Note: the PDK is modified. The flow below ran on ASAP7 with modified .lib files, in which the cells' delays, pin capacitances and power were randomly rescaled. The results are therefore not those of the original ASAP7. The other PDK files (.lef, .gds, wire RC) are unchanged.

**config.mk**
```make
export PLATFORM = asap7
export DESIGN_NAME = boot_word_loader
export DESIGN_NICKNAME = d
export VERILOG_FILES = /design/src/rtl/boot_word_loader.sv
export SDC_FILE = /design/constraint.sdc
export NUM_CORES = 1
export LEC_CHECK = 0
export BC_NLDM_LIB_FILES = /design/modified/asap7sc7p5t_AO_RVT_FF_nldm_211120.lib /design/modified/asap7sc7p5t_INVBUF_RVT_FF_nldm_220122.lib /design/modified/asap7sc7p5t_OA_RVT_FF_nldm_211120.lib /design/modified/asap7sc7p5t_SIMPLE_RVT_FF_nldm_211120.lib /design/modified/asap7sc7p5t_SEQ_RVT_FF_nldm_220123.lib
export BUFFER_PORTS_ARGS = -buffer_cell BUFx4_ASAP7_75t_R
export CORE_ASPECT_RATIO = 0.75
export CORE_MARGIN = 1.2
export CORE_UTILIZATION = 50
export CORNER = BC
export DETAILED_ROUTE_END_ITERATION = 12
export PLACE_DENSITY = 0.72
export SLEW_MARGIN = 40
export SYNTH_ARGS = -nofsm -noshare
export SYNTH_HDL_FRONTEND = slang
export SYNTH_SLANG_ARGS = --single-unit
```
**constraint.sdc**
```tcl
# times in ps, capacitances in fF
create_clock -name clk_i -period 380 [get_ports clk_i]
set_clock_uncertainty 15 [all_clocks]
set_input_delay 76 -clock clk_i [delete_from_list [all_inputs] [get_ports clk_i]]
set_output_delay 76 -clock clk_i [all_outputs]
set_load 2 [all_outputs]
```
**src/rtl/boot_word_loader.sv**
```systemverilog
// Boot-time loader: assembles a little-endian byte stream into 32-bit words, writes them to
// consecutive ICCM addresses and holds the system in reset until the end-of-program marker.
module boot_word_loader #(
    parameter int unsigned ADDR_W      = 14,
    parameter logic [31:0] END_WORD    = 32'h0000_0FFF,
    parameter logic [15:0] TIMEOUT_CYC = 16'd50000
) (
    input  logic              clk_i,
    input  logic              rst_i,
    input  logic              rx_dv_i,
    input  logic [7:0]        rx_byte_i,
    output logic              we_o,
    output logic [ADDR_W-1:0] addr_o,
    output logic [31:0]       wdata_o,
    output logic              hold_rst_o,
    output logic              done_o,
    output logic              err_o,
    output logic [ADDR_W:0]   word_cnt_o
);

    typedef enum logic [1:0] {
        COLLECT = 2'd0,
        WRITE   = 2'd1,
        DONE    = 2'd2
    } state_e;

    localparam logic [ADDR_W:0]   FULL_CNT = {1'b1, {ADDR_W{1'b0}}};
    localparam logic [ADDR_W:0]   CNT_ONE  = {{ADDR_W{1'b0}}, 1'b1};
    localparam logic [ADDR_W-1:0] ADDR_ONE = {{(ADDR_W-1){1'b0}}, 1'b1};

    state_e            state_q, state_d;
    logic [1:0]        byte_cnt_q, byte_cnt_d;
    logic [31:0]       asm_q, asm_d;
    logic [31:0]       wdata_q, wdata_d;
    logic [ADDR_W-1:0] addr_q, addr_d;
    logic [ADDR_W:0]   word_cnt_q, word_cnt_d;
    logic              err_q, err_d;
    logic [15:0]       tmo_q, tmo_d;
    logic [31:0]       word_next;

    // State register; the partial word buffer is reset too so a reset mid-word leaves no residue.
    always_ff @(posedge clk_i or posedge rst_i) begin
        if (rst_i) begin
            state_q    <= COLLECT;
            byte_cnt_q <= 2'd0;
            asm_q      <= 32'd0;
            wdata_q    <= 32'd0;
            addr_q     <= '0;
            word_cnt_q <= '0;
            err_q      <= 1'b0;
            tmo_q      <= 16'd0;
        end else begin
            state_q    <= state_d;
            byte_cnt_q <= byte_cnt_d;
            asm_q      <= asm_d;
            wdata_q    <= wdata_d;
            addr_q     <= addr_d;
            word_cnt_q <= word_cnt_d;
            err_q      <= err_d;
            tmo_q      <= tmo_d;
        end
    end

    always_comb begin
        state_d    = state_q;
        byte_cnt_d = byte_cnt_q;
        asm_d      = asm_q;
        wdata_d    = wdata_q;
        addr_d     = addr_q;
        word_cnt_d = word_cnt_q;
        err_d      = err_q;
        tmo_d      = tmo_q;

        // Word as it would look with the incoming byte dropped into its lane.
        word_next = asm_q;
        word_next[{byte_cnt_q, 3'b000} +: 8] = rx_byte_i;

        unique case (state_q)
            COLLECT: begin
                if (rx_dv_i) begin
                    tmo_d = 16'd0;
                    asm_d = word_next;
                    if (byte_cnt_q == 2'd3) begin
                        byte_cnt_d = 2'd0;
                        if (word_next == END_WORD) begin
                            state_d = DONE;
                        end else if (word_cnt_q == FULL_CNT) begin
                            err_d   = 1'b1;
                            state_d = DONE;
                        end else begin
                            wdata_d = word_next;
                            state_d = WRITE;
                        end
                    end else begin
                        byte_cnt_d = byte_cnt_q + 2'd1;
                    end
                end else if (byte_cnt_q != 2'd0) begin
                    // A stalled sender leaves a partial word; drop it after the idle window.
                    if (tmo_q + 16'd1 == TIMEOUT_CYC) begin
                        byte_cnt_d = 2'd0;
                        tmo_d      = 16'd0;
                    end else begin
                        tmo_d = tmo_q + 16'd1;
                    end
                end
            end
            WRITE: begin
                addr_d     = addr_q + ADDR_ONE;
                word_cnt_d = word_cnt_q + CNT_ONE;
                state_d    = COLLECT;
                // byte_cnt is always 0 here, so a strobe this cycle starts the next word.
                if (rx_dv_i) begin
                    asm_d      = word_next;
                    byte_cnt_d = 2'd1;
                    tmo_d      = 16'd0;
                end
            end
            DONE: begin
                state_d = DONE;
            end
            default: begin
                state_d = COLLECT;
            end
        endcase
    end

    assign we_o       = (state_q == WRITE);
    assign addr_o     = addr_q;
    assign wdata_o    = wdata_q;
    assign hold_rst_o = (state_q != DONE);
    assign done_o     = (state_q == DONE);
    assign err_o      = err_q;
    assign word_cnt_o = word_cnt_q;

endmodule

```
**asap7_excerpts/config.mk**
```make
# Excerpt of asap7/config.mk
# The design's config.mk overrides what is set with ?=.
export DONT_USE_CELLS          = *x1p*_ASAP7* *xp*_ASAP7*
export DONT_USE_CELLS          += SDF* ICG*
export PLACE_DENSITY ?= 0.60
export MIN_ROUTING_LAYER       ?= M2
export MIN_CLK_ROUTING_LAYER   ?= M4
export MAX_ROUTING_LAYER       ?= M7
```
**asap7_excerpts/tech.lef**
```lef
# Excerpt of asap7/lef/asap7_tech_1x_201209.lef
LAYER M2
  TYPE ROUTING ;
  DIRECTION HORIZONTAL ;
  WIDTH 0.018 ;
  PITCH 0.045 0.036 ;
END M2
LAYER M3
  TYPE ROUTING ;
  DIRECTION VERTICAL ;
  PITCH 0.036 ;
  WIDTH 0.018 ;
END M3
LAYER M4
  TYPE ROUTING ;
  DIRECTION HORIZONTAL ;
  PITCH 0.048 ;
  WIDTH 0.024 ;
END M4
LAYER M5
  TYPE ROUTING ;
  DIRECTION VERTICAL ;
  PITCH 0.048 ;
  WIDTH 0.024 ;
END M5
LAYER M6
  TYPE ROUTING ;
  DIRECTION HORIZONTAL ;
  PITCH 0.064 ;
  WIDTH 0.032 ;
END M6
LAYER M7
  TYPE ROUTING ;
  DIRECTION VERTICAL ;
  PITCH 0.064 ;
  WIDTH 0.032 ;
  TYPE ROUTING ;
  DIRECTION VERTICAL ;
END M7
# Excerpt of asap7/lef/asap7sc7p5t_28_R_1x_220121a.lef
SITE asap7sc7p5t
  CLASS CORE ;
  SIZE 0.054 BY 0.270 ;
END asap7sc7p5t
```
**asap7_excerpts/setRC.tcl**
```tcl
# Excerpt of asap7/setRC.tcl
# kohm/um and fF/um, for estimates until the routed wires are extracted.
set_layer_rc -layer M2 -resistance 4.62311E-02 -capacitance 1.84542E-01
set_layer_rc -layer M3 -resistance 3.63251E-02 -capacitance 1.53955E-01
set_layer_rc -layer M4 -resistance 2.03083E-02 -capacitance 1.89434E-01
set_layer_rc -layer M5 -resistance 1.93005E-02 -capacitance 1.71593E-01
set_layer_rc -layer M6 -resistance 1.18619E-02 -capacitance 1.76146E-01
set_layer_rc -layer M7 -resistance 1.25311E-02 -capacitance 1.47030E-01
set_wire_rc -signal -resistance 3.23151E-02 -capacitance 1.73323E-01
set_wire_rc -clock -resistance 5.13971E-02 -capacitance 1.44549E-01
```
**asap7_excerpts/modified/cells.lib**
```liberty
/* Modified .lib (not the original ASAP7 values) */
/* An excerpt, not the whole library; the values are the modified ones that the flow read. Cells:
   for some kinds of gate, the type with the most instances after synthesis of the first run. It
   also covers part of the worst setup path after layout of the first run. Some of that path's arcs
   have their delay table, with only the index points near the path's slews and loads. Of an arc's
   conditions, only those that set its delay on the path are kept. Further tables are examples, with
   their first few index points only. All files have the units and conditions of the first. Other
   cells, attributes and tables are omitted. */
/* /design/modified/asap7sc7p5t_AO_RVT_FF_nldm_211120.lib (modified) */
library (asap7sc7p5t_AO_RVT_FF_nldm_211120) {
  delay_model : table_lookup;
  capacitive_load_unit (1,ff);
  leakage_power_unit : "1pW";
  time_unit : "1ps";
  voltage_unit : "1V";
  nom_voltage : 0.77;
  lu_table_template (delay_template_7x7_x1) {
    variable_1 : input_net_transition;
    variable_2 : total_output_net_capacitance;
  }
  power_lut_template (power_template_7x7_x1) {
    variable_1 : input_transition_time;
    variable_2 : total_output_net_capacitance;
  }
  cell (AO21x1_ASAP7_75t_R) {
    area : 0.08748;
    leakage_power () {
      value : 52.4897;
    }
    pin (Y) {
      direction : output;
      function : "(A1 * A2) + (B)";
      timing () {
        related_pin : "A1";
        timing_sense : positive_unate;
        timing_type : combinational;
        cell_rise (delay_template_7x7_x1) {
          index_1 ("5, 10");
          index_2 ("0.72, 1.44, 2.88");
          values ( \
            "10.8288, 12.8265, 16.4047", \
            "11.5999, 13.6008, 17.1743" \
          );
        }
      }
      internal_power () {
        related_pin : "B";
        when : "(!A1 * !A2)";
        rise_power (power_template_7x7_x1) {
          index_1 ("5, 10");
          index_2 ("0.72, 1.44, 2.88");
          values ( \
            "0.109615, 0.114772, 0.119244", \
            "0.104352, 0.108596, 0.113224" \
          );
        }
      }
    }
    pin (A1) {
      direction : input;
      capacitance : 0.79361;
      rise_capacitance : 0.79361;
      fall_capacitance : 0.782844;
    }
    pin (A2) {
      direction : input;
      capacitance : 0.811741;
      rise_capacitance : 0.811741;
      fall_capacitance : 0.811521;
    }
    pin (B) {
      direction : input;
      capacitance : 0.812113;
      rise_capacitance : 0.802327;
      fall_capacitance : 0.812113;
    }
  }
}
/* /design/modified/asap7sc7p5t_INVBUF_RVT_FF_nldm_220122.lib (modified) */
library (asap7sc7p5t_INVBUF_RVT_FF_nldm_211120) {
  lu_table_template (delay_template_7x7_x1) {
    variable_1 : input_net_transition;
    variable_2 : total_output_net_capacitance;
  }
  cell (BUFx2_ASAP7_75t_R) {
    area : 0.0729;
    leakage_power () {
      value : 59.1454;
    }
    pin (Y) {
      direction : output;
      function : "A";
    }
    pin (A) {
      direction : input;
      capacitance : 0.721303;
      rise_capacitance : 0.721303;
      fall_capacitance : 0.720883;
    }
  }
  cell (BUFx3_ASAP7_75t_R) {
    area : 0.08748;
    pin (Y) {
      direction : output;
      function : "A";
      timing () {
        related_pin : "A";
        timing_sense : positive_unate;
        timing_type : combinational;
        cell_rise (delay_template_7x7_x1) {
          index_1 ("10, 20, 40, 80, 160");
          index_2 ("2.88, 5.76, 11.52, 23.04, 46.08, 92.16");
          values ( \
            "15.9598, 19.0776, 24.8092, 35.9159, 57.9369, 101.9", \
            "18.8946, 22.026, 27.7112, 38.8216, 60.8592, 104.817", \
            "22.8188, 25.9853, 31.7703, 42.8314, 64.8808, 108.828", \
            "27.9265, 31.1784, 36.9854, 48.1129, 70.1674, 114.268", \
            "34.347, 37.8609, 43.6544, 54.7068, 76.8542, 120.834" \
          );
        }
      }
    }
    pin (A) {
      direction : input;
      capacitance : 0.866891;
      rise_capacitance : 0.866708;
      fall_capacitance : 0.866891;
    }
  }
  cell (INVx1_ASAP7_75t_R) {
    area : 0.04374;
    leakage_power () {
      value : 14.025;
    }
    pin (Y) {
      direction : output;
      function : "!A";
      timing () {
        related_pin : "A";
        timing_sense : negative_unate;
        timing_type : combinational;
        cell_rise (delay_template_7x7_x1) {
          index_1 ("5, 10");
          index_2 ("0.72, 1.44");
          values ( \
            "4.42733, 6.11076", \
            "5.68724, 7.54427" \
          );
        }
      }
    }
    pin (A) {
      direction : input;
      capacitance : 0.711065;
      rise_capacitance : 0.711025;
      fall_capacitance : 0.711065;
    }
  }
}
/* /design/modified/asap7sc7p5t_OA_RVT_FF_nldm_211120.lib (modified) */
library (asap7sc7p5t_OA_RVT_FF_nldm_211120) {
  lu_table_template (delay_template_7x7_x1) {
    variable_1 : input_net_transition;
    variable_2 : total_output_net_capacitance;
  }
  power_lut_template (power_template_7x7_x1) {
    variable_1 : input_transition_time;
    variable_2 : total_output_net_capacitance;
  }
  cell (OA21x2_ASAP7_75t_R) {
    area : 0.10206;
    leakage_power () {
      value : 74.5876;
    }
    pin (Y) {
      direction : output;
      function : "(A1 * B) + (A2 * B)";
      timing () {
        related_pin : "B";
        timing_sense : positive_unate;
        timing_type : combinational;
        when : "(A1 * !A2)";
        cell_rise (delay_template_7x7_x1) {
          index_1 ("5, 10");
          index_2 ("1.44, 2.88");
          values ( \
            "14.7607, 17.0821", \
            "15.5962, 17.9161" \
          );
        }
      }
      internal_power () {
        related_pin : "B";
        when : "(!A1 * A2)";
        rise_power (power_template_7x7_x1) {
          index_1 ("5, 10, 20");
          index_2 ("1.44, 2.88");
          values ( \
            "0.156981, 0.164246", \
            "0.152715, 0.159498", \
            "0.149277, 0.15413" \
          );
        }
      }
    }
    pin (A1) {
      direction : input;
      capacitance : 0.655458;
      rise_capacitance : 0.646727;
      fall_capacitance : 0.655458;
    }
    pin (A2) {
      direction : input;
      capacitance : 0.687399;
      rise_capacitance : 0.687399;
      fall_capacitance : 0.687326;
    }
    pin (B) {
      direction : input;
      capacitance : 0.6745;
      rise_capacitance : 0.6745;
      fall_capacitance : 0.667007;
    }
  }
}
/* /design/modified/asap7sc7p5t_SIMPLE_RVT_FF_nldm_211120.lib (modified) */
library (asap7sc7p5t_SIMPLE_RVT_FF_nldm_250407) {
  lu_table_template (delay_template_7x7) {
    variable_1 : input_net_transition;
    variable_2 : total_output_net_capacitance;
  }
  cell (AND3x1_ASAP7_75t_R) {
    area : 0.08748;
    cell_leakage_power : 35.4653;
    leakage_power () {
      value : 35.4653;
    }
    pin (Y) {
      direction : output;
      function : "(A * B * C)";
      timing () {
        related_pin : "C";
        timing_sense : positive_unate;
        timing_type : combinational;
        cell_rise (delay_template_7x7) {
          index_1 ("10, 20");
          index_2 ("0.72, 1.44");
          values ( \
            "16.5577, 18.976", \
            "17.6724, 20.0988" \
          );
        }
      }
    }
    pin (A) {
      direction : input;
      capacitance : 0.607589;
      rise_capacitance : 0.606752;
      fall_capacitance : 0.607589;
    }
    pin (B) {
      direction : input;
      capacitance : 0.569576;
      rise_capacitance : 0.569576;
      fall_capacitance : 0.559187;
    }
    pin (C) {
      direction : input;
      capacitance : 0.600238;
      rise_capacitance : 0.600238;
      fall_capacitance : 0.589135;
    }
  }
  cell (NAND2x1_ASAP7_75t_R) {
    area : 0.08748;
    cell_leakage_power : 58.4182;
    leakage_power () {
      value : 58.4182;
    }
    pin (Y) {
      direction : output;
      function : "(!A) + (!B)";
      timing () {
        related_pin : "A";
        timing_sense : negative_unate;
        timing_type : combinational;
        cell_rise (delay_template_7x7) {
          index_1 ("5, 10");
          index_2 ("0.72, 1.44");
          values ( \
            "7.13454, 8.97662", \
            "8.64246, 10.4955" \
          );
        }
      }
    }
    pin (A) {
      direction : input;
      capacitance : 1.14372;
      rise_capacitance : 1.14372;
      fall_capacitance : 1.10803;
    }
    pin (B) {
      direction : input;
      capacitance : 1.14538;
      rise_capacitance : 1.14368;
      fall_capacitance : 1.14538;
    }
  }
  cell (NOR2x1_ASAP7_75t_R) {
    area : 0.08748;
    cell_leakage_power : 24.3126;
    leakage_power () {
      value : 24.3126;
    }
    pin (Y) {
      direction : output;
      function : "(!A * !B)";
      timing () {
        related_pin : "B";
        timing_sense : negative_unate;
        timing_type : combinational;
        cell_rise (delay_template_7x7) {
          index_1 ("40, 80, 160");
          index_2 ("5.76, 11.52");
          values ( \
            "27.382, 41.0555", \
            "35.5287, 52.36", \
            "46.1503, 68.4105" \
          );
        }
      }
    }
    pin (A) {
      direction : input;
      capacitance : 1.04586;
      rise_capacitance : 1.01064;
      fall_capacitance : 1.04586;
    }
    pin (B) {
      direction : input;
      capacitance : 1.06002;
      rise_capacitance : 1.06002;
      fall_capacitance : 1.05814;
    }
  }
  cell (OR3x1_ASAP7_75t_R) {
    area : 0.08748;
    cell_leakage_power : 30.5788;
    leakage_power () {
      value : 30.5788;
    }
    pin (Y) {
      direction : output;
      function : "(A) + (B) + (C)";
      timing () {
        related_pin : "B";
        timing_sense : positive_unate;
        timing_type : combinational;
        cell_rise (delay_template_7x7) {
          index_1 ("40, 80");
          index_2 ("0.72, 1.44");
          values ( \
            "16.8454, 18.9615", \
            "20.1797, 22.368" \
          );
        }
      }
    }
    pin (A) {
      direction : input;
      capacitance : 0.738675;
      rise_capacitance : 0.738675;
      fall_capacitance : 0.737288;
    }
    pin (B) {
      direction : input;
      capacitance : 0.692901;
      rise_capacitance : 0.67965;
      fall_capacitance : 0.692901;
    }
    pin (C) {
      direction : input;
      capacitance : 0.730283;
      rise_capacitance : 0.715474;
      fall_capacitance : 0.730283;
    }
  }
  cell (TIEHIx1_ASAP7_75t_R) {
    area : 0.04374;
    cell_leakage_power : 0.458368;
    leakage_power () {
      value : 0.458368;
    }
    pin (H) {
      direction : output;
      function : "1";
    }
  }
  cell (XNOR2x2_ASAP7_75t_R) {
    area : 0.16038;
    cell_leakage_power : 98.7936;
    leakage_power () {
      value : 98.7936;
    }
    pin (Y) {
      direction : output;
      function : "(A * B) + (!A * !B)";
      timing () {
        related_pin : "A";
        timing_sense : non_unate;
        timing_type : combinational;
        cell_rise (delay_template_7x7) {
          index_1 ("5, 10, 20");
          index_2 ("1.44, 2.88, 5.76");
          values ( \
            "20.1132, 22.3126, 26.2613", \
            "21.234, 23.4386, 27.3833", \
            "23.1955, 25.3973, 29.3522" \
          );
        }
      }
    }
    pin (A) {
      direction : input;
      capacitance : 1.37444;
      rise_capacitance : 1.3663;
      fall_capacitance : 1.37444;
    }
    pin (B) {
      direction : input;
      capacitance : 1.28821;
      rise_capacitance : 1.28821;
      fall_capacitance : 1.16614;
    }
  }
}
/* /design/modified/asap7sc7p5t_SEQ_RVT_FF_nldm_220123.lib (modified) */
library (asap7sc7p5t_SEQ_RVT_FF_nldm_220123) {
  lu_table_template (delay_template_7x7) {
    variable_1 : input_net_transition;
    variable_2 : total_output_net_capacitance;
  }
  power_lut_template (passive_power_template_7x1) {
    variable_1 : input_transition_time;
  }
  cell (DFFASRHQNx1_ASAP7_75t_R) {
    area : 0.37908;
    leakage_power () {
      value : 85.802;
    }
    pin (QN) {
      direction : output;
      function : "IQN";
      timing () {
        related_pin : "CLK";
        timing_sense : non_unate;
        timing_type : rising_edge;
        cell_fall (delay_template_7x7) {
          index_1 ("10, 20, 40");
          index_2 ("2.88, 5.76, 11.52");
          values ( \
            "67.1294, 80.5156, 102.11", \
            "71.0277, 84.4147, 106.005", \
            "76.779, 90.1768, 111.78" \
          );
        }
      }
    }
    pin (CLK) {
      direction : input;
      capacitance : 0.467931;
      rise_capacitance : 0.467931;
      fall_capacitance : 0.467751;
      internal_power () {
        when : "(!D * !RESETN * !SETN * !QN)";
        rise_power (passive_power_template_7x1) {
          index_1 ("5, 10, 20");
          values ( \
            "0.19401, 0.191203, 0.188484" \
          );
        }
      }
    }
    pin (D) {
      direction : input;
      capacitance : 0.579789;
      rise_capacitance : 0.579789;
      fall_capacitance : 0.577075;
    }
    pin (RESETN) {
      direction : input;
      capacitance : 0.746705;
      rise_capacitance : 0.746705;
      fall_capacitance : 0.744282;
    }
    pin (SETN) {
      direction : input;
      capacitance : 1.08295;
      rise_capacitance : 1.08076;
      fall_capacitance : 1.08295;
    }
    ff (IQN,IQNN) {
      clear : "!SETN";
      clocked_on : "CLK";
      next_state : "!D";
      preset : "!RESETN";
    }
  }
}
```
# results with the modified .lib
# Cells and area after synthesis of the first run, for the excerpt's cell types
# synth_cell_usage
cell_type	count	area_um2
DFFASRHQNx1	114	43.215
INVx1	91	3.980
AO21x1	81	7.086
NOR2x1	53	4.636
OA21x2	50	5.103
AND3x1	27	2.362
XNOR2x2	24	3.849
BUFx2	24	1.750
OR3x1	21	1.837
NAND2x1	20	1.750
BUFx3	7	0.612
TIEHIx1	1	0.044
types not in the excerpt (25)	146	16.446
all cells	659	92.670

# Worst setup path after layout of the first run, arc by arc
# Loads are pin plus wire capacitance. Wire resistance can move a delay away from a plain table lookup.
# layout_launch
kind	reg2reg
launch_clk_at_ps	70.9
# layout_path_arcs
cell_type	pins	edges	input_wire_delay_ps	in_slew_ps	load_fF	cell_delay_ps
DFFASRHQNx1	CLK -> QN	rise -> fall	0.0	10.8	8.22	89.7
NOR2x1	B -> Y	fall -> rise	0.7	75.7	9.89	45.8
BUFx3	A -> Y	rise -> rise	1.3	69.7	4.62	28.4
AND3x1	C -> Y	rise -> rise	0.4	15.4	0.81	17.4
OR3x1	A -> Y	rise -> rise	0.1	9.5	0.70	11.2
AND4x1	C -> Y	rise -> rise	0.1	6.8	1.36	22.3
AND5x2	A -> Y	rise -> rise	0.1	13.2	3.02	24.8
BUFx3	A -> Y	rise -> rise	0.2	15.4	27.93	36.2
OR3x1	B -> Y	rise -> rise	8.7	74.3	0.83	20.0
OA21x2	B -> Y	rise -> rise	0.1	8.7	0.65	14.1
# layout_capture
arrival_ps	392.4
required_time_ps	418.7
slack_ps	26.2

# results with the modified .lib
==> reports/qor.csv, run 1 <==
metric;value;unit
setup_violations;0;
fin_crit;354;ps
hold_depth;2;
slew_violations;0;
post-cts-setup-buffers;0;
critical_path_class;flip-flop to flip-flop;
cts.htree.levels;4;
gp_congestion;0.586;
clk_pin_slew;11;ps
crit_arrival;392;ps
final_nets;860;
clk_latency;74;ps
switchingPower;0.000844;W
die_height;14.2;um
fin_cells;947;
initial_core_util;51.0;%
worst_slew_pin_slew;179;ps
rsz0062_at_grt;false;
cts_sinks;114;
finalCritPeriodShare;93.1;%
netlist_instances;659;
crit_chain;NOR2x1 > BUFx3 > AND3x1 > OR3x1 > AND4x1 > AND5x2 > BUFx3 > OR3x1 > OA21x2;
dr_total_vias;6840;
vdd_drop_max;6.56;mV
combPwrFrac;50.9;%
rrSetupSlack;26;ps
routed_wl;1.96;mm
synthDistinctLibCells;37;
seq_area_frac_synth;46.6;%
final_cell_area;111;um2
max_clock_freq;2830;MHz
worst_slew_margin_rel;44.2;%
startpoint_type;flip-flop;
critPathMaxStageDelay;90;ps
slowest_stage;DFFASRHQNx1;
design.core.area;182;um2
clock_path_buffers;2;
hold_viol;0;
cap_violations;0;
p_int;0.000933;W
ys_seq_elements;114;
placed_cells;916;
routedWlPerCell;2.07;um
cts_resized;0;
yosysWarnings;1;
final_core_util;61.0;%
portBuffers;75;
syn_area;92.7;um2
place_area;107;um2
ctsHoldBuffers;0;
reg2reg_to;wdata_o[10];
drtIter0Drc;190;
clkPwrFrac;21.2;%
viasPerCell;7.22;
antennaDiodeCount;0;
avgSynthCellArea;0.141;um2
die_x;18.1;um
p_leak;32.6;nW
reg2reg_depth;9;
grt_overflow;0;
setup_tns;0;ps
grt_max_degree;56;
grt_pass1_wl;3.11;mm
root_buffer;BUFx4;
first_pass_iters;4;
crit_fanout;34;
swShare;47.5;%
r2r_start;byte_cnt_q[1];
grt_usage;9.41;%
grt_pass1_vias;6043;
row_count;43;
endpoint_kind;flip-flop;
power;0.00178;W
drive_gt1_share;28.3;%
status;finished clean;
startpoint;byte_cnt_q[1];
numCtsBuffers;17;
syn_to_final_growth;19.7;%
dp_hpwl;1.42;mm
drc;0;
power_density;16000;nW/um2
antenna_left;0;
seq_power_share;27.9;%
cts_tree;done;
ioPinCount;76;
holdPathEnd;asm_q[9];
required;419;ps
dieArea;257;um2
hold_path_startpoint;rx_byte_i[1];
hold_path.class;input port to flip-flop;
==> cells by family after synthesis <==
family | Yosys count | synth area share, %
compound gates | 198 | 21.8
simple gates | 191 | 19.3
xor+xnor | 26 | 4.53
buf+inv | 129 | 7.66
other cells | 1 | 0.0472
flops | 114 | 46.6
==> routing by layer <==
metal | GRT usage, % | wire length [um]
M7 | 0 | 0
M6 | 0 | 0
M5 | 2.45 | 45
M4 | 3.55 | 233
M3 | 17.5 | 917
M2 | 22.9 | 764
==> per-stage QoR <==
stage                     setup slack, ps  hold slack [ps]
after CTS                            31.1             7.37
after floorplan                      66.8             32.4
final                                26.2             8.38
after global routing                 18.2             6.08
after detailed placement             32.0             34.9
after global placement               40.1             34.4
==> power groups by stage <==
stage	Sequential (W)	Clock (W)	Combinational (W)
2_1_floorplan	0.000472	0	0.000730
3_3_place_gp	0.000496	0	0.000896
3_5_place_dp	0.000499	0	0.000903
4_1_cts	0.000495	0.000380	0.000905
5_1_grt	0.000504	0.000394	0.000947
6_report	0.000495	0.000377	0.000905
==> worst max-delay path, delay by kind of cell, from the launching register on <==
family / cells / cell delay (ps)
compound gates: 1 / 14
simple gates: 6 / 141
flops: 1 / 90
buf+inv: 2 / 65
==> placed cells by master (no fill, tap or decap), drive strengths merged <==
cell,synthesis,layout
OAI22,1,1
NAND2,20,20
OA22,2,2
AND2,19,19
INV,94,105
AND3,27,27
OR4,13,13
DFFASRHQN,114,114
NOR2,54,54
XNOR2,26,26
OR5,6,6
TIEHI,1,114
AND4,10,10
OR2,10,10
BUF,35,113
OAI21,16,16
OR3,24,24
AND5,6,6
OA21,50,50
OA211,7,7
AO32,11,11
AOI21,29,29
OA31,1,1
NOR3,2,2
AO21,81,81
==> how the worst max path moves through the flow <==
stage                      to  slack (ps)  depth (start not counted)
4_1_cts           wdata_o[21]          31                          9
6_report          wdata_o[10]          26                          9
3_3_place_gp      wdata_o[21]          40                          9
2_1_floorplan  word_cnt_o[14]          67                          7
3_5_place_dp       wdata_o[8]          32                          9
5_1_grt           wdata_o[21]          18                          9
==> cell usage after synthesis <==
library cell / n / share of area [%]
AND2x2: 19 / 1.8
AND3x1: 27 / 2.5
AND4x1: 10 / 1.1
AND5x1: 5 / 0.63
AND5x2: 1 / 0.31
AO21x1: 81 / 7.6
AO32x1: 11 / 1.4
AOI21x1: 29 / 3.7
BUFx2: 24 / 1.9
BUFx3: 7 / 0.66
BUFx4f: 1 / 0.13
BUFx6f: 3 / 0.47
DFFASRHQNx1: 114 / 47
INVx1: 91 / 4.3
INVx2: 2 / 0.13
INVx4: 1 / 0.094
NAND2x1: 20 / 1.9
NOR2x1: 53 / 5.0
NOR2x2: 1 / 0.16
NOR3x1: 2 / 0.35
OA211x2: 7 / 0.88
OA21x2: 50 / 5.5
OA22x2: 2 / 0.31
OA31x2: 1 / 0.24
OAI21x1: 16 / 2.0
OAI22x1: 1 / 0.16
OR2x2: 9 / 0.85
OR2x4: 1 / 0.13
OR3x1: 21 / 2.0
OR3x2: 2 / 0.22
OR3x4: 1 / 0.14
OR4x1: 10 / 1.1
OR4x2: 3 / 0.38
OR5x1: 6 / 0.76
TIEHIx1: 1 / 0.047
XNOR2x1: 2 / 0.38
XNOR2x2: 24 / 4.2
==> state kept, by name, summed over array words and instances (netlist names) <==
signal,cells
word_cnt_o,15
err_o,1
addr_o,14
tmo_q,16
byte_cnt_q,2
asm_q,32
wdata_o,32
state_q,2
==> final cells by class <==
cell class	count	area, um2
fill	931	70.9
tie	114	4.99
timing repair buffer	93	9.40
clock inverter	11	0.583
sequential	114	43.2
multi-input combinational	415	42.3
inverter	94	4.20
tap	86	2.51
clock buffer	20	3.72
Power figures use the tool's default switching activity.
==> inputs of run 2 (changes only) <==
Settings changed: CORE_UTILIZATION 50 to 51, PLACE_DENSITY 0.72 to 0.73, RECOVER_POWER set to 25.
# results with the modified .lib
==> reports/qor.csv, run 2 (synthesized netlist as in run 1, its figures left out) <==
metric;value;unit;change
nFillCells;897;;-3.7%
multi_input_area;42.3;um2;unchanged
clk_pin_slew;12;ps;about the same
cts_resized;0;;unchanged
dieArea;253;um2;-1.7%
portBuffers;75;;unchanged
cts_sinks;114;;unchanged
hold_viol;0;;unchanged
root_buffer;BUFx4;;
final_core_util;63.1;%;+2.0 points
crit_fanout;34;;unchanged
combPwrFrac;50.5;%;-0.4 points
switchingPower;0.000854;W;+1.1%
hold_path.class;input port to flip-flop;;
gp_congestion;0.563;;-3.8%
cts_tree;done;;
syn_to_final_growth;19.6;%;about the same
slew_violations;0;;unchanged
grt_max_degree;56;;unchanged
grt_pass1_wl;3.19;mm;+2.6%
swShare;47.8;%;+0.31 points
grt_pass1_vias;6258;;+3.6%
rsz0062_at_grt;false;;
die_height;14.1;um;-0.82%
routedWlPerCell;2.08;um;+0.42%
clk_latency;72;ps;about the same
finalCritPeriodShare;96.9;%;+3.8 points
dp_hpwl;1.44;mm;+1.2%
critical_path_class;flip-flop to flip-flop;;
fin_hold_ws;9.13;ps;+0.746 ps
drc;0;;unchanged
setup_tns;0;ps;unchanged
required;417;ps;-2 ps
antenna_left;0;;unchanged
grt_overflow;0;;unchanged
p_leak;32.4;nW;-0.50%
status;finished clean;;
max_clock_freq;2720;MHz;-4.0%
startpoint_type;flip-flop;;
layout.cells.most_common_list;DFFASRHQNx1, TIEHIx1, INVx1;;
clock_path_buffers;2;;unchanged
seq_power_share;27.8;%;about the same
first_pass_iters;4;;unchanged
numCtsBuffers;17;;unchanged
row_count;42;;-2.3%
initial_core_util;52.7;%;+1.8 points
final-seq-area;43.2;um2;unchanged
crit_arrival;405;ps;+13 ps
routed_wl;1.97;mm;+0.20%
endpoint_kind;flip-flop;;
power_density;16100;nW/um2;+0.58%
antennaDiodeCount;0;;unchanged
worst_slew_margin_rel;40.0;%;-4.1 points
cap_violations;0;;unchanged
fin_crit;368;ps;+14.6 ps
final_nets;859;;-0.12%
setup_violations;0;;unchanged
ioPinCount;76;;unchanged
drtIter0Drc;144;;-24%
viasPerCell;7.22;;about the same
drive_gt1_share;28.7;%;+0.35 points
worst_slew_pin_slew;192;ps;+13.2 ps
die_x;18.0;um;-0.86%
p_int;0.000932;W;-0.10%
design.core.area;176;um2;-3.3%
clkPwrFrac;21.7;%;+0.5 points
vdd_drop_max;6.08;mV;-7.3%
grt_usage;9.79;%;+0.38 points
cts.htree.levels;4;;unchanged
dr_total_vias;6824;;-0.23%
run 2: worst paths after layout:
path | from | end | slack, ps | cells past startpoint
max in group asynchronous | rst_i | asm_q[11] | 209 | 5
min in group asynchronous | rst_i | addr_o[6] | 22 | 4
worst max-delay path | byte_cnt_q[1] | wdata_o[10] | 12 | 8
worst min-delay path | rx_byte_i[4] | asm_q[4] | 9 | 2
worst max register to register | byte_cnt_q[1] | wdata_o[10] | 12 | 8
worst min register to register | err_o | err_o | 36 | 1
run 2: area by class of cell:
cell class,instances,share of cell area [%]
Tie cell,114,4.50
Clock inverter,12,0.684
Inverter,94,3.78
Clock buffer,20,3.35
Sequential cell,114,39.0
Multi-Input combinational cell,415,38.2
Tap cell,84,2.21
Timing Repair Buffer,92,8.30
run 2: critical path: stages, from the launching register on:
cell and delay [ps]:
DFFASRHQNx1 86, INVx2 34, NAND2x1 46, OA211x2 27, AND5x1 29, AND5x2 31, BUFx3 37, OR3x1 20
OA21x2 14
run 2: stage by stage:
| step | cell area, um2 | cells | total power [W] | worst slack [ps] |
|---|---|---|---|---|
| final | 111 | 945 | 0.00179 | 11.7 |
| after global routing | 111 | 945 | 0.00186 | 2.62 |
| after CTS | 111 | 945 | 0.00179 | 20.2 |
| after detailed placement | 106 | 911 | 0.00140 | 23.0 |
| after global placement | 106 | 911 | 0.00139 | 30.3 |
| after floorplan | 97.6 | 772 | 0.00120 | 66.8 |
run 2: power by group through the flow:
stage / Clock [W] / Combinational (W) / Sequential, W
2_1_floorplan: 0 / 0.000730 / 0.000472
3_3_place_gp: 0 / 0.000889 / 0.000497
3_5_place_dp: 0 / 0.000898 / 0.000498
4_1_cts: 0.000391 / 0.000902 / 0.000495
5_1_grt: 0.000409 / 0.000945 / 0.000505
6_report: 0.000388 / 0.000901 / 0.000497
run 2: per-layer routing:
| layer | wire length [um] | global-route usage (%) | part of all wire (%) | vias to the layer above |
|---|---|---|---|---|
| M1 | - | - | - | 2484 |
| M2 | 733 | 23.1 | 37 | 3777 |
| M3 | 935 | 18.4 | 48 | 500 |
| M4 | 242 | 4.13 | 12 | 63 |
| M5 | 54 | 2.74 | 2.7 | 0 |
| M6 | 0 | 0 | 0 | 0 |
| M7 | 0 | 0 | 0 | - |
run 2: what timing repair did:
action                    4_1_cts  5_1_grt
setup buffers                   0        0
hold buffers                    2        0
hold endpoints to repair        8        0
==> inputs of run 3 (changes only) <==
--- a/config.mk
+++ b/config.mk
@@ -13,2 +13,3 @@
 export CORNER = BC
+export CTS_BUF_LIST = BUFx4_ASAP7_75t_R BUFx8_ASAP7_75t_R
 export DETAILED_ROUTE_END_ITERATION = 12
==> constraint.sdc (replaced) <==
# times in ps, capacitances in fF
create_clock -name clk_i -period 380 [get_ports clk_i]
set_clock_uncertainty 15 [all_clocks]
set_input_delay 19 -clock clk_i [delete_from_list [all_inputs] [get_ports clk_i]]
set_output_delay 19 -clock clk_i [all_outputs]
set_load 2 [all_outputs]
# results with the modified .lib
==> reports/qor.csv, run 3 (synthesized netlist as in run 1, its figures left out) <==
metric;value;unit;change
initial_core_util;52.7;%;unchanged
grt_max_degree;40;;-29%
gp_congestion;0.587;;+4.3%
portBuffers;75;;unchanged
grt_pass1_wl;3.24;mm;+1.5%
multi_input_area;42.3;um2;unchanged
hold_path.class;input port to flip-flop;;
clk_pin_slew;12;ps;about the same
status;finished clean;;
antenna_left;0;;unchanged
crit_fanout;34;;unchanged
cts_resized;0;;unchanged
final_core_util;64.6;%;+1.6 points
syn_to_final_growth;22.6;%;
grt_usage;9.90;%;+0.11 points
crit_arrival;397;ps;-8 ps
critical_path_class;flip-flop to flip-flop;;
row_count;42;;unchanged
antennaDiodeCount;0;;unchanged
p_leak;33.5;nW;+3.2%
r2r_start;byte_cnt_q[0];;
grt_overflow;0;;unchanged
cap_violations;0;;unchanged
drive_gt1_share;31.8;%;+3.1 points
routed_wl;2.04;mm;+3.7%
startpoint_type;flip-flop;;
ioPinCount;76;;unchanged
startpoint;byte_cnt_q[0];;
root_buffer;BUFx4;;
design.core.area;176;um2;unchanged
hold_viol;0;;unchanged
drtIter0Drc;183;;+27%
slew_violations;0;;unchanged
final_nets;902;;+5.0%
die_height;14.1;um;unchanged
clock_path_buffers;2;;unchanged
dieArea;253;um2;unchanged
power_density;15500;nW/um2;-3.9%
fin_crit;366;ps;-2.67 ps
final-seq-area;43.2;um2;unchanged
dp_hpwl;1.43;mm;-0.32%
cts_sinks;114;;unchanged
cts_tree;done;;
nFillCells;932;;+3.9%
setup_tns;0;ps;unchanged
routedWlPerCell;2.06;um;-0.70%
worst_slew_pin_slew;147;ps;-45.2 ps
hold_path_startpoint;rx_byte_i[4];;
max_clock_freq;2730;MHz;+0.73%
numCtsBuffers;17;;unchanged
dr_total_vias;7152;;+4.8%
vdd_drop_max;7.03;mV;+16%
cts.htree.levels;4;;unchanged
required;412;ps;-5 ps
die_x;18.0;um;unchanged
grt_pass1_vias;6267;;+0.14%
layout.cells.most_common_list;DFFASRHQNx1, TIEHIx1, INVx1;;
rsz0062_at_grt;false;;
setup_violations;0;;unchanged
first_pass_iters;5;;+1
drc;0;;unchanged
viasPerCell;7.25;;+0.35%
worst_slew_margin_rel;54.2;%;+14 points
endpoint_kind;flip-flop;;
clk_latency;68;ps;-4 ps
finalCritPeriodShare;96.2;%;-0.70 points
==> run 3: changes by cell type in the layout (fill, tap and decap cells not counted) <==
| cell | delta |
|---|---|
| BUFx10 | -16 |
| INVx3 | -4 |
| INVx1 | +2 |
| BUFx6f | +1 |
| BUFx3 | +3 |
| INVx2 | -3 |
| BUFx2 | +39 |
| BUFx4 | +7 |
| BUFx5 | -3 |
| BUFx8 | +16 |
==> run 3: critical path: stages, from the launching register on <==
cell         delay, ps
DFFASRHQNx1         82
BUFx6f              33
NAND2x1             41
OA211x2             27
AND5x1              29
AND5x2              31
BUFx3               37
OR3x1               20
OA21x2              14
==> run 3: path summary, 6_finish.rpt <==
path	endpoint	slack, ps	cells past startpoint
max	wdata_o[3]	14	8
min in group asynchronous	addr_o[10]	22	7
max in group asynchronous	wdata_o[22]	214	8
max reg2reg	wdata_o[3]	14	8
min	asm_q[12]	4	5
min reg2reg	err_o	35	1
==> run 3: metrics by stage <==
step	total power (W)	setup slack [ps]	hold slack, ps	cell area (um2)	instances
after floorplan	0.00120	66.8	1.58	97.6	772
after global placement	0.00139	37.4	27.7	107	914
after detailed placement	0.00140	31.1	20.0	107	916
after CTS	0.00176	28.9	1.06	114	987
after global routing	0.00183	12.8	0.485	114	987
final	0.00176	14.3	3.94	114	987
==> run 3: area by class of cell <==
| cell class | instances | area share (%) |
|---|---|---|
| Multi-Input combinational cell | 415 | 37.2 |
| Tie cell | 114 | 4.39 |
| Clock buffer | 24 | 3.18 |
| Sequential cell | 114 | 38.0 |
| Inverter | 94 | 3.68 |
| Timing Repair Buffer | 135 | 11.0 |
| Clock inverter | 7 | 0.334 |
| Tap cell | 84 | 2.16 |
==> run 3: report_power, final <==
part	internal [W]	switching (W)	leakage (nW)
clock network	0.000164	0.000172	2.15
logic	0.000404	0.000525	25.5
registers	0.000352	0.000143	5.77
total	0.000920	0.000839	33.5
==> run 3: what timing repair did <==
item,in CTS,in global routing
setup buffers,0,0
hold buffers,40,0
hold endpoints to repair,155,0
==> run 3: layer usage <==
metal | track usage (%) | vias up | wire, um
M4 | 4.06 | 58 | 271
M3 | 18.3 | 597 | 947
M2 | 24.0 | 3928 | 762
M7 | 0 | - | 0
M6 | 0 | 0 | 0
M5 | 2.53 | 0 | 56
M1 | - | 2569 | -
